### src/rtl/df_mac_o.sv
// rtl/df_mac_o.sv - output-neuron MAC sequencer: walks mux sel over N_IN inputs plus bias, saturated Q4.12 result
// Optional build macro DF_MAC_O_RELU_EN clamps negative results to zero (ReLU).
module df_mac_o #(
    parameter int DATA_WIDTH = 16,
    parameter int SEL_WIDTH  = 4,
    parameter int N_IN       = 15,
    parameter int ACC_WIDTH  = 36
) (
    input  logic                  clk,
    input  logic                  reset,
    input  logic                  start,
    input  logic [DATA_WIDTH-1:0] data_i,
    input  logic [DATA_WIDTH-1:0] weight,
    output logic [SEL_WIDTH-1:0]  sel,
    output logic                  busy,
    output logic                  done,
    output logic [DATA_WIDTH-1:0] result
);

    localparam int                   FRAC     = DATA_WIDTH - 4;
    localparam int                   PW       = 2 * DATA_WIDTH;
    localparam logic [SEL_WIDTH-1:0] SEL_BIAS = '1;
    localparam logic [SEL_WIDTH-1:0] SEL_LAST = SEL_WIDTH'(N_IN - 1);

    typedef enum logic [1:0] {IDLE, ACC, OUT} state_t;

    state_t                       state, state_n;
    logic [SEL_WIDTH-1:0]         sel_n;
    logic signed [ACC_WIDTH-1:0]  acc, acc_n;
    logic                         busy_n, done_n;
    logic [DATA_WIDTH-1:0]        result_n;

    logic signed [PW-1:0]         prod;
    logic signed [ACC_WIDTH-1:0]  prod_ext;
    logic signed [ACC_WIDTH-1:0]  acc_sh;
    logic [ACC_WIDTH-DATA_WIDTH:0] acc_hi;
    logic [DATA_WIDTH-1:0]        sat_val;

    // Q4.12 x Q4.12 -> Q8.24 at full precision, sign-extended into the accumulator
    assign prod     = $signed(data_i) * $signed(weight);
    assign prod_ext = {{(ACC_WIDTH-PW){prod[PW-1]}}, prod};
    assign acc_sh   = acc >>> FRAC;
    assign acc_hi   = acc_sh[ACC_WIDTH-1:DATA_WIDTH-1];

    // In range only when every bit above the Q4.12 sign bit matches it
    always_comb begin
        sat_val = acc_sh[DATA_WIDTH-1:0];
        if (!((&acc_hi) || (~|acc_hi))) begin
            sat_val = acc_sh[ACC_WIDTH-1] ? {1'b1, {(DATA_WIDTH-1){1'b0}}}
                                          : {1'b0, {(DATA_WIDTH-1){1'b1}}};
        end
`ifdef DF_MAC_O_RELU_EN
        if (sat_val[DATA_WIDTH-1]) begin
            sat_val = '0;
        end
`endif
    end

    always_comb begin
        state_n  = state;
        sel_n    = sel;
        acc_n    = acc;
        busy_n   = busy;
        done_n   = 1'b0;
        result_n = result;
        case (state)
            IDLE: begin
                if (start) begin
                    acc_n   = '0;
                    sel_n   = '0;
                    busy_n  = 1'b1;
                    state_n = ACC;
                end
            end
            ACC: begin
                acc_n = acc + prod_ext;
                if (sel == SEL_BIAS) begin
                    state_n = OUT;
                end else if (sel == SEL_LAST) begin
                    sel_n = SEL_BIAS;
                end else begin
                    sel_n = sel + SEL_WIDTH'(1);
                end
            end
            OUT: begin
                result_n = sat_val;
                done_n   = 1'b1;
                busy_n   = 1'b0;
                sel_n    = '0;
                state_n  = IDLE;
            end
            default: begin
                state_n = IDLE;
                sel_n   = '0;
                busy_n  = 1'b0;
            end
        endcase
    end

    always_ff @(posedge clk) begin
        if (!reset) begin
            state  <= IDLE;
            sel    <= '0;
            acc    <= '0;
            busy   <= 1'b0;
            done   <= 1'b0;
            result <= '0;
        end else begin
            state  <= state_n;
            sel    <= sel_n;
            acc    <= acc_n;
            busy   <= busy_n;
            done   <= done_n;
            result <= result_n;
        end
    end

endmodule
### config.mk
export PLATFORM = asap7
export DESIGN_NAME = df_mac_o
export DESIGN_NICKNAME = d
export VERILOG_FILES = /design/src/rtl/df_mac_o.sv
export SDC_FILE = /design/constraint.sdc
export NUM_CORES = 1
export LEC_CHECK = 0
export ABC_AREA = 1
export BUFFER_PORTS_ARGS = -buffer_cell BUFx2_ASAP7_75t_R
export CAP_MARGIN = 20
export CORE_MARGIN = 1
export CORE_UTILIZATION = 53
export CORNER = BC
export CTS_BUF_LIST = BUFx8_ASAP7_75t_R
export CTS_CLUSTER_DIAMETER = 40
export DETAILED_ROUTE_END_ITERATION = 8
export HOLD_SLACK_MARGIN = 8.0
export PLACE_DENSITY = 0.75
export SYNTH_ARGS = -nofsm -noshare
export SYNTH_HDL_FRONTEND = slang
export SYNTH_SLANG_ARGS = --single-unit
### constraint.sdc
# times in ps, capacitances in fF
create_clock -name clk -period 628 [get_ports clk]
set_input_delay 31.4 -clock clk [delete_from_list [all_inputs] [get_ports clk]]
set_output_delay 31.4 -clock clk [all_outputs]
set_load 2 [all_outputs]
==> metrics, run 1 <==
status=completed; gr usage total=0.105; largest net degree at the start of global routing=48; DP Worst Slack=-57.4 ps; worst flop-to-flop path endpoint=acc[33]$_SDFFE_PN0P_; Bufs on Longest Clock Path=2; count of input and output buffers=56; die area=470 sq um; HP Class=in -> reg; M3 routed WL=2160 um; post-cts sizing count=0; ratio of cells with drive above 1 in the final layout=0.300; # DRC=0; fill cell count=2109; Fin. Hold Viols=0; cells after synthesis=1924; Die W=21.7 um; simple-gate area share of the yosys netlist=0.241; CP Class=in -> reg; DR vias/cell=6.40; global route overflow=0; ranking of synthesized cells by area=FAx1 (29%), INVx1 (12%), AND2x2 (11%), XOR2x2 (9.9%), DFFHQNx1 (8.5%); Hold EP=state[0]$_SDFFE_PN0P_; I/O pin cnt=57; Clock transition at path regs=13 ps; cells on worst reg2reg path=17; Pre-Repair DR Iteration Count=3; die extent in y=21.7 um; number of antenna diodes=0; hold path startpoint=start; post-synthesis adder-cell area fraction=0.292; CTS buffer count=9; Final Cell Area=214 sq um; XOR/XNOR share of the synthesized area=0.114; required time worst endpoint=654 ps; Least-Margin Pin Slew=162 ps; cell type with the largest total area after synthesis=FAx1; per-cell routed wire length=1.82 um; sequential-to-total area share from yosys stat=0.0852; Initial DRC Count=253; DRT M2 WL=1290 um; uppermost layer routed=M5; worst skew pair latency=41 ps; post-DP HPWL=3430 um; Final setup viols=0; pins over their slew limit=0; wire length on M4=339 um; Final Non-Filler Cells=2105; Slew Limit Headroom=0.494; Synth top area share=0.286; Data arrival, critical path=623 ps; clock sink total=60; fin nets=2279; syn nets=2247; largest family of logic cells by synthesized area=adder cells; f_max=1670 MHz; Crit. End Element=flop; global-route wire length before repair=6620 um; Clock Skews=3.63 ps; compound-cell area share of the yosys netlist=0.123; core area=381 sq um; total vias in the final route=13480; WHS Path Cells=3; H-tree depth=3; CTS tree=done; Util after Layout=0.561; RSZ-0062 raised after global routing=no; flops & latches, synth=60; Placement Cell Area=211 sq um; clock root buffer master=BUFx8; Max-cap violations=0; Area Overhead vs Synth=4.22%; Initial Util=0.539; minimum clock period=597 ps; area of the mapped netlist=205 sq um; PnR worst setup slack=31.0 ps; Site Rows=72; Post-DRT Antenna Nets=0; Inst Count DP=2086; Syn Area/Cell=0.107 sq um; Routed WL=3830 um; CP Launch Type=input port; Final period util=0.951; placer congestion estimate=0.603; vias in the first global route=14092; post-synthesis cell type count=37; Syn. warnings=1; CP max FO=13; reg2reg start=acc[6]$_SDFFE_PN0P_; r2r setup slk=132 ps
[worst max-delay path: stages]
cell and delay (ps):
BUFx2 22, AND2x4 21, XNOR2x2 26, AND2x2 15, AO21x2 20, INVx2 7, FAx1 53, INVx1 44
FAx1 60, FAx1 39, INVx1 15, FAx1 32, INVx1 15, FAx1 52, XOR2x2 40, AO21x1 18
AO21x1 18, NAND2x1 7, OA211x2 26, AND2x4 14, OAI21x1 6, OR2x2 18, NAND2x1 7, AOI21x1 9
[final cells by class]
cell class / instances / area, sq um / share of cell area
Inverter: 562 / 24.7 / 0.115
Tap cell: 144 / 4.20 / 0.0196
Timing Repair Buffer: 88 / 6.94 / 0.0324
Multi-Input combinational cell: 1235 / 158 / 0.740
Clock inverter: 7 / 0.816 / 0.00382
Clock buffer: 9 / 1.57 / 0.00736
Sequential cell: 60 / 17.5 / 0.0818
[stage by stage]
stage	TNS (ps)	hold WS (ps)
after CTS	0	19.8
after global placement	-213	46.5
final	0	21.1
after global routing	0	19.1
after floorplan	-19.5	40.9
after detailed placement	-250	47.0
[cell families after synthesis]
group,after synthesis
fa+ha+maj,296
xor+xnor,145
simple gates,553
flops,60
compound gates,241
buf+inv,629
[synth_stat cells (all sizes together)]
cell and count:
OR3 1, XOR2 129, OR2 11, NOR2 133, AND3 16, DFFHQN 60, NAND3 7, AOI21 58
AO221 3, FA 288, MAJ 8, AOI22 2, AND5 1, NAND2 113, XNOR2 16, AO22 1
OAI22 2, AND4 5, OA211 20, NOR3 1, AOI211 1, AO32 8, INV 562, OAI21 30
AO21 93, OA21 23, AND2 265, BUF 67
[flip-flops by register name, summed over array words and instances, names as in the netlist]
register / count
acc: 36
result: 16
done: 1
sel: 4
state: 2
busy: 1
[cell usage in the layout, fill, tap and decap left out, drive strengths merged, types with 8 or more instances in the layout]
| cell type | Yosys | layout |
|---|---|---|
| INV | 562 | 568 |
| FA | 288 | 288 |
| OA211 | 20 | 20 |
| OAI21 | 30 | 30 |
| DFFHQN | 60 | 60 |
| MAJ | 8 | 8 |
| XNOR2 | 16 | 16 |
| XOR2 | 129 | 129 |
| OA21 | 23 | 23 |
| OR2 | 11 | 11 |
| NOR2 | 133 | 133 |
| NAND2 | 113 | 113 |
| AND2 | 265 | 265 |
| AND3 | 16 | 16 |
| AO21 | 93 | 93 |
| AOI21 | 58 | 58 |
| AO32 | 8 | 8 |
| BUF | 67 | 97 |
[worst max-delay path by stage]
stage	start	endpoint	slack, ps	cells past startpoint
after floorplan	data_i[15]	acc[35]$_SDFFE_PN0P_	-13	22
after global placement	weight[8]	acc[35]$_SDFFE_PN0P_	-52	22
after detailed placement	weight[8]	acc[35]$_SDFFE_PN0P_	-57	22
after CTS	weight[8]	acc[35]$_SDFFE_PN0P_	25	24
after global routing	weight[8]	acc[35]$_SDFFE_PN0P_	2	24
final	weight[8]	acc[35]$_SDFFE_PN0P_	31	24
[what timing repair did]
item / 4_1_cts / 5_1_grt
setup endpoints to repair: 4 / 1
gates cloned: 0 / 0
hold buffers: 0 / 0
endpoints found under the hold margin: 0 / 0
setup buffers: 3 / 0
pin swaps: 1 / 1
[layer usage]
metal  vias up  track usage
M1        4968            -
M7           -            0
M6           0            0
M3         696        0.241
M2        7758        0.235
M4          58       0.0156
M5           0      0.00931
Power of run 1 is left out: the tool's default activity adds up to more than one toggle a clock period on the data nets, which glitch-free logic cannot reach.
==> run 2, diff against run 1 <==
--- a/config.mk
+++ b/config.mk
@@ -5,17 +5,17 @@
 export SDC_FILE = /design/constraint.sdc
 export NUM_CORES = 1
 export LEC_CHECK = 0
-export ABC_AREA = 1
 export BUFFER_PORTS_ARGS = -buffer_cell BUFx2_ASAP7_75t_R
 export CAP_MARGIN = 20
 export CORE_MARGIN = 1
 export CORE_UTILIZATION = 53
 export CORNER = BC
-export CTS_BUF_LIST = BUFx8_ASAP7_75t_R
+export CTS_BUF_LIST = BUFx4_ASAP7_75t_R BUFx8_ASAP7_75t_R
 export CTS_CLUSTER_DIAMETER = 40
 export DETAILED_ROUTE_END_ITERATION = 8
 export HOLD_SLACK_MARGIN = 8.0
 export PLACE_DENSITY = 0.75
+export SLEW_MARGIN = 20
 export SYNTH_ARGS = -nofsm -noshare
 export SYNTH_HDL_FRONTEND = slang
 export SYNTH_SLANG_ARGS = --single-unit
==> run 2 against run 1 <==
Against the previous run:
- final cell count down 4.3%
- count of clock-buffer cells in the layout is 4 higher
- global-route usage up 0.38 points
- largest cell class unchanged
- first-iteration DRC count down 12%
- non-clock buffer count grew 48
- worst hold slack got worse by 9.8 ps
- utilization increased by 0.75 points
- cell area decreased by 0.89%
- synthesized area decreased by 2.1%
- sequential share of layout area rose by 0.074 points
- synthesized cell count shrank 6.0%
==> metrics, run 2 <==
DR vias/cell=6.70 (+4.6%); post-cts sizing count=0 (unchanged); syn nets=2131 (-5.2%); Post-DRT Antenna Nets=0 (unchanged); Site Rows=71 (-1.4%); clock sink total=60 (unchanged); Least-Margin Pin Slew=196 ps (+33.8 ps); pins over their slew limit=0 (unchanged); CP Launch Type=input port; Crit. End Element=flop; RSZ-0062 raised after global routing=no; largest net degree at the start of global routing=43 (-10%); Die W=21.5 um (-0.98%); DRT M2 WL=1220 um (-5.6%); minimum clock period=600 ps (+2.85 ps); I/O pin cnt=57 (unchanged); global route overflow=0 (unchanged); Bufs on Longest Clock Path=2 (unchanged); Syn. warnings=1 (unchanged); Data arrival, critical path=631 ps (+8 ps); HP Class=in -> reg; required time worst endpoint=659 ps (+5 ps); clock root buffer master=BUFx4; Max-cap violations=0 (unchanged); flops & latches, synth=60 (unchanged); Clock Skews=4.16 ps (+0.530 ps); total vias in the final route=13487 (+0.052%); count of input and output buffers=56 (unchanged); sequential-to-total area share from yosys stat=0.0871 (+0.00186); Final period util=0.955 (+0.00455); H-tree depth=3 (unchanged); post-synthesis cell type count=37 (unchanged); Area Overhead vs Synth=5.55%; Placement Cell Area=210 sq um (-0.61%); CTS buffer count=9 (unchanged); cell type with the largest total area after synthesis=FAx1; area of the mapped netlist=201 sq um (-2.1%); Most used DFF post-synth=DFFHQNx1; worst skew pair latency=47 ps (+6 ps); # DRC=0 (unchanged); die area=461 sq um (-1.9%); fin nets=2190 (-3.9%); core area=373 sq um (-2.2%); Clock transition at path regs=15 ps (+2 ps); wire length on M4=358 um (+5.6%); status=completed; commonest non-fill, non-tap cell in the layout=INVx1; CTS tree=done; die extent in y=21.5 um (-0.98%); fill cell count=1962 (-7.0%); most frequent cell after synthesis=INVx1; CP max FO=11 (-2); ranking of synthesized cells by area=FAx1 (29%), INVx1 (11%), AND2x2 (9.3%), DFFHQNx1 (8.7%), XNOR2x2 (7.7%); biggest regs=acc: 36 flops, result: 16 flops, sel: 4 flops; Routed WL=3910 um (+1.9%); CP Class=in -> reg; Final setup viols=0 (unchanged); Pre-Repair DR Iteration Count=4 (+1); most frequent cells in the layout=INVx1 (514), FAx1 (288), AND2x2 (211); vias in the first global route=13773 (-2.3%); post-DP HPWL=3420 um (-0.25%); cells after synthesis=1808 (-6.0%); global-route wire length before repair=6530 um (-1.4%); per-cell routed wire length=1.94 um (+6.5%); Fin. Hold Viols=0 (unchanged); Syn Area/Cell=0.111 sq um (+4.1%); Initial DRC Count=223 (-12%); gr usage total=0.108 (+0.00376); asr flop ratio synth=0 (unchanged); ratio of cells with drive above 1 in the final layout=0.366 (+0.0666); Largest register FFs=36 (unchanged); placer congestion estimate=0.585 (-3.1%); Fin Setup TNS=0 ps (unchanged); number of antenna diodes=0 (unchanged); f_max=1670 MHz (-0.48%); Initial Util=0.539 (about the same); Synth top area share=0.293 (+0.00626); Final Cell Area=212 sq um (-0.89%); M3 routed WL=2240 um (+3.7%); Slew Limit Headroom=0.388 (-0.106); Top reg by flops=acc; hold-fix buffers at CTS=0 (unchanged); Post-synth top cells=INVx1 (514), FAx1 (288), AND2x2 (213)
==> run 2: cell types whose count changed after synthesis, sizes merged, moves of 46 or more <==
| cell | before | now |
|---|---|---|
| AO21 | 93 | 20 |
| AOI21 | 58 | 12 |
| NOR2 | 133 | 67 |
| MAJ | 8 | 59 |
| XOR2 | 129 | 62 |
| XNOR2 | 16 | 98 |
| INV | 562 | 514 |
| AND2 | 265 | 215 |
==> run 2: timing repair <==
action / in CTS / in global routing
setup buffers: 0 / 3
setup endpoints to repair: 0 / 3
hold endpoints to repair: 0 / 0
==> run 2: metal layers <==
layer | up-vias | GRT usage | part of all wire
M1 | 4794 | - | -
M2 | 7896 | 0.234 | 0.31
M3 | 716 | 0.257 | 0.57
M6 | 0 | 0 | 0
M7 | - | 0 | 0
M5 | 0 | 0.0133 | 0.023
M4 | 81 | 0.0136 | 0.092
==> run 2: cell type report <==
cell class | instances | area [sq um] | share of cell area
inverter | 514 | 22.5 | 0.106
timing repair buffer | 136 | 11.6 | 0.0547
clock inverter | 3 | 0.233 | 0.00110
multi-input combinational | 1146 | 155 | 0.729
clock buffer | 13 | 1.55 | 0.00729
tap | 142 | 4.14 | 0.0195
sequential | 60 | 17.5 | 0.0825
==> run 2: logic make-up after synthesis <==
kind of cell / after synthesis / synth area share
buffers and inverters: 602 / 0.145
and+or+nand+nor: 468 / 0.208
adders and majority gates: 347 / 0.331
AOI/OAI and AO/OA: 171 / 0.101
xor gates and xnor gates: 160 / 0.128
DFF: 60 / 0.0871
==> run 2: stage by stage <==
step                 util  hold WS (ps)  instances  setup WS (ps)
detailed placement  0.563          38.0       1995          -51.6
finish              0.569          11.2       2014           28.1
global placement    0.563          38.0       1995          -48.3
global route        0.569          11.4       2014           5.82
floorplan               -          34.3       1808          -42.2
CTS                 0.568          11.4       2011           1.10
==> run 2: worst paths after layout <==
| path | from | end | slack, ps | depth (start not counted) |
|---|---|---|---|---|
| hold reg to reg | acc[6]$_SDFFE_PN0P_ | acc[6]$_SDFFE_PN0P_ | 39 | 1 |
| setup reg to reg | acc[5]$_SDFFE_PN0P_ | acc[28]$_SDFFE_PN0P_ | 73 | 18 |
| hold / removal | start | busy$_SDFFE_PN0P_ | 11 | 3 |
| setup / recovery | weight[15] | acc[29]$_SDFFE_PN0P_ | 28 | 26 |
==> run 2: critical path: stages <==
cell and delay, ps:
BUFx2 15, INVx1 18, BUFx3 27, NOR2x1 19, FAx1 32, INVx1 15
FAx1 39, INVx1 17, FAx1 31, INVx1 14, FAx1 36, INVx1 16
FAx1 32, INVx1 15, FAx1 59, XOR2x2 39, NAND2x1 11, INVx1 9
NAND2x1 13, OR4x1 28, OAI21x1 7, AO211x2 21, AND3x1 22, AO21x1 17
XNOR2x2 26, OAI22x1 10
Power of run 2 is left out for the same reason.
==> run 3, diff against run 2 <==
--- a/config.mk
+++ b/config.mk
@@ -5,6 +5,7 @@
 export SDC_FILE = /design/constraint.sdc
 export NUM_CORES = 1
 export LEC_CHECK = 0
+export ABC_AREA = 1
 export BUFFER_PORTS_ARGS = -buffer_cell BUFx2_ASAP7_75t_R
 export CAP_MARGIN = 20
 export CORE_MARGIN = 1
==> run 3 against run 2 <==
Against the previous run:
- global-route usage down 0.36 points
- flip-flop and latch count unchanged
- worst hold slack better by 0.95 ps
- final cell count up 4.5%
- routed wire length down 1.7%
- via count up 0.46%
- sequential share of layout area about the same
- register-to-register slack better by 58 ps
- setup slack better by 6.6 ps
- cell area up 0.59%
==> metrics, run 3 (synthesis gave the netlist of run 1 again) <==
most frequent cells in the layout=INVx1 (556), FAx1 (288), AND2x2 (261); hold-fix buffers at CTS=0 (unchanged); Bufs on Longest Clock Path=2 (unchanged); Initial DRC Count=265 (+19%); Top reg by flops=acc; minimum clock period=593 ps (-6.58 ps); biggest regs=acc: 36 flops, result: 16 flops, sel: 4 flops; Clock transition at path regs=18 ps (+3 ps); Final setup viols=0 (unchanged); number of antenna diodes=0 (unchanged); Final Cell Area=213 sq um (+0.59%); H-tree depth=3 (unchanged); Placement Cell Area=211 sq um (+0.62%); Site Rows=72 (+1.4%); status=completed; CP max FO=13 (+2); RSZ-0062 raised after global routing=no; M3 routed WL=2160 um (-3.3%); Initial Util=0.539 (about the same); commonest non-fill, non-tap cell in the layout=INVx1; global-route wire length before repair=6620 um (+1.4%); fin nets=2279 (+4.1%); post-DP HPWL=3430 um (+0.25%); Clock Skews=4.03 ps (-0.120 ps); Slew Limit Headroom=0.490 (+0.101); core area=381 sq um (+2.3%); CP delay by family, top=adder cells; ratio of cells with drive above 1 in the final layout=0.300 (-0.0666); Die W=21.7 um (+0.99%); clock sink total=60 (unchanged); CP Launch Type=input port; CP Class=in -> reg; Largest register FFs=36 (unchanged); count of input and output buffers=56 (unchanged); # DRC=0 (unchanged); placer congestion estimate=0.603 (+3.1%); post-cts sizing count=0 (unchanged); Fin. Hold Viols=0 (unchanged); Data arrival, critical path=626 ps (-5 ps); most frequent CP cell=FAx1; CTS tree=done; clock root buffer master=BUFx4; DR vias/cell=6.44 (-3.9%); largest net degree at the start of global routing=48 (+12%); DRT M2 WL=1280 um (+4.8%); f_max=1690 MHz (+1.1%); vias in the first global route=14106 (+2.4%); Final period util=0.945 (-0.0105); worst skew pair latency=48 ps (about the same); HP Class=in -> reg; total vias in the final route=13549 (+0.46%); die extent in y=21.7 um (+0.99%); Routed WL=3840 um (-1.7%); wire length on M4=349 um (-2.5%); Pre-Repair DR Iteration Count=4 (unchanged); Cell Chain, Critical Path=BUFx2 -> AND2x4 -> XNOR2x2 -> AND2x2 -> AO21x2 -> INVx2 -> FAx1 -> INVx1 -> FAx1 -> FAx1 -> INVx1 -> FAx1 -> INVx1 -> FAx1 -> XOR2x2 -> AO21x1 -> AO21x1 -> NAND2x1 -> OA211x2 -> AND2x4 -> OAI21x1 -> OR2x2 -> NAND2x1 -> AOI21x1; per-cell routed wire length=1.82 um (-6.0%); Crit path largest cell delay=63 ps (+5 ps); required time worst endpoint=661 ps (+2 ps); CP Buf/Inv Count=5 (-4); Max-cap violations=0 (unchanged); die area=470 sq um (+2.0%); CTS buffer count=9 (unchanged); PnR worst setup slack=34.7 ps (+6.58 ps); Post-DRT Antenna Nets=0 (unchanged); I/O pin cnt=57 (unchanged); global route overflow=0 (unchanged); pins over their slew limit=0 (unchanged); Crit. End Element=flop; hold_ws=12.2 ps (+0.953 ps); Slowest-stage cell, CP=FAx1; Area Overhead vs Synth=3.90%; Least-Margin Pin Slew=163 ps (-32.5 ps); DP Worst Slack=-57.4 ps (-5.79 ps); gr usage total=0.105 (-0.00355)
-- run 3: cell types whose count changed in the layout (fill, tap and decap cells not counted), moves of 15 or more --
cell     delta
AO21x1     +71
XNOR2x2    -82
INVx1      +42
AND3x1     -15
AND2x2     +50
NOR2x1     +63
OR2x2      -21
AOI21x1    +46
MAJx2      -51
XOR2x2     +65
BUFx3      -40
OR3x1      -16
NAND2x1    +29
OAI22x1    -19
-- run 3: layout make-up --
cell class                 instances  area (sq um)
multi-input combinational       1235           158
tap                              144          4.20
fill                            2114           168
inverter                         562          24.7
clock inverter                     7         0.816
timing repair buffer              88          6.94
clock buffer                       9         0.919
sequential                        60          17.5
-- run 3: what timing repair did --
item                                    in CTS  in global routing
endpoints found under the hold margin        0                  0
endpoints found under the setup margin       3                  0
setup buffers                                3                  0
-- run 3: per-layer routing --
layer / vias to the layer above / track usage / part of all wire
M1: 4966 / - / -
M4: 58 / 0.0168 / 0.091
M3: 708 / 0.241 / 0.56
M7: - / 0 / 0
M2: 7817 / 0.235 / 0.33
M6: 0 / 0 / 0
M5: 0 / 0.00982 / 0.012
-- run 3: final timing paths --
| kind | slack (ps) | cells past startpoint | from | to |
|---|---|---|---|---|
| setup reg to reg | 131 | 17 | acc[6]$_SDFFE_PN0P_ | acc[33]$_SDFFE_PN0P_ |
| setup / recovery | 35 | 24 | weight[8] | acc[35]$_SDFFE_PN0P_ |
| hold / removal | 12 | 3 | start | state[0]$_SDFFE_PN0P_ |
| hold reg to reg | 48 | 1 | sel[2]$_SDFFE_PN0P_ | sel[2]$_SDFFE_PN0P_ |
-- run 3: stage by stage --
stage,utilization,TNS (ps),std cells
detailed placement,0.554,-250,2086
global placement,0.554,-213,2086
CTS,0.560,0,2105
finish,0.560,0,2105
floorplan,-,-19.5,1924
global route,0.560,0,2105
-- run 3: tightest hold or removal path, delay by kind of cell --
| family | cells | cell delay (ps) |
|---|---|---|
| and+or+nand+nor | 1 | 13 |
| AOI/OAI and AO/OA | 1 | 16 |
| buffers and inverters | 1 | 12 |
Power of run 3 is left out for the same reason.
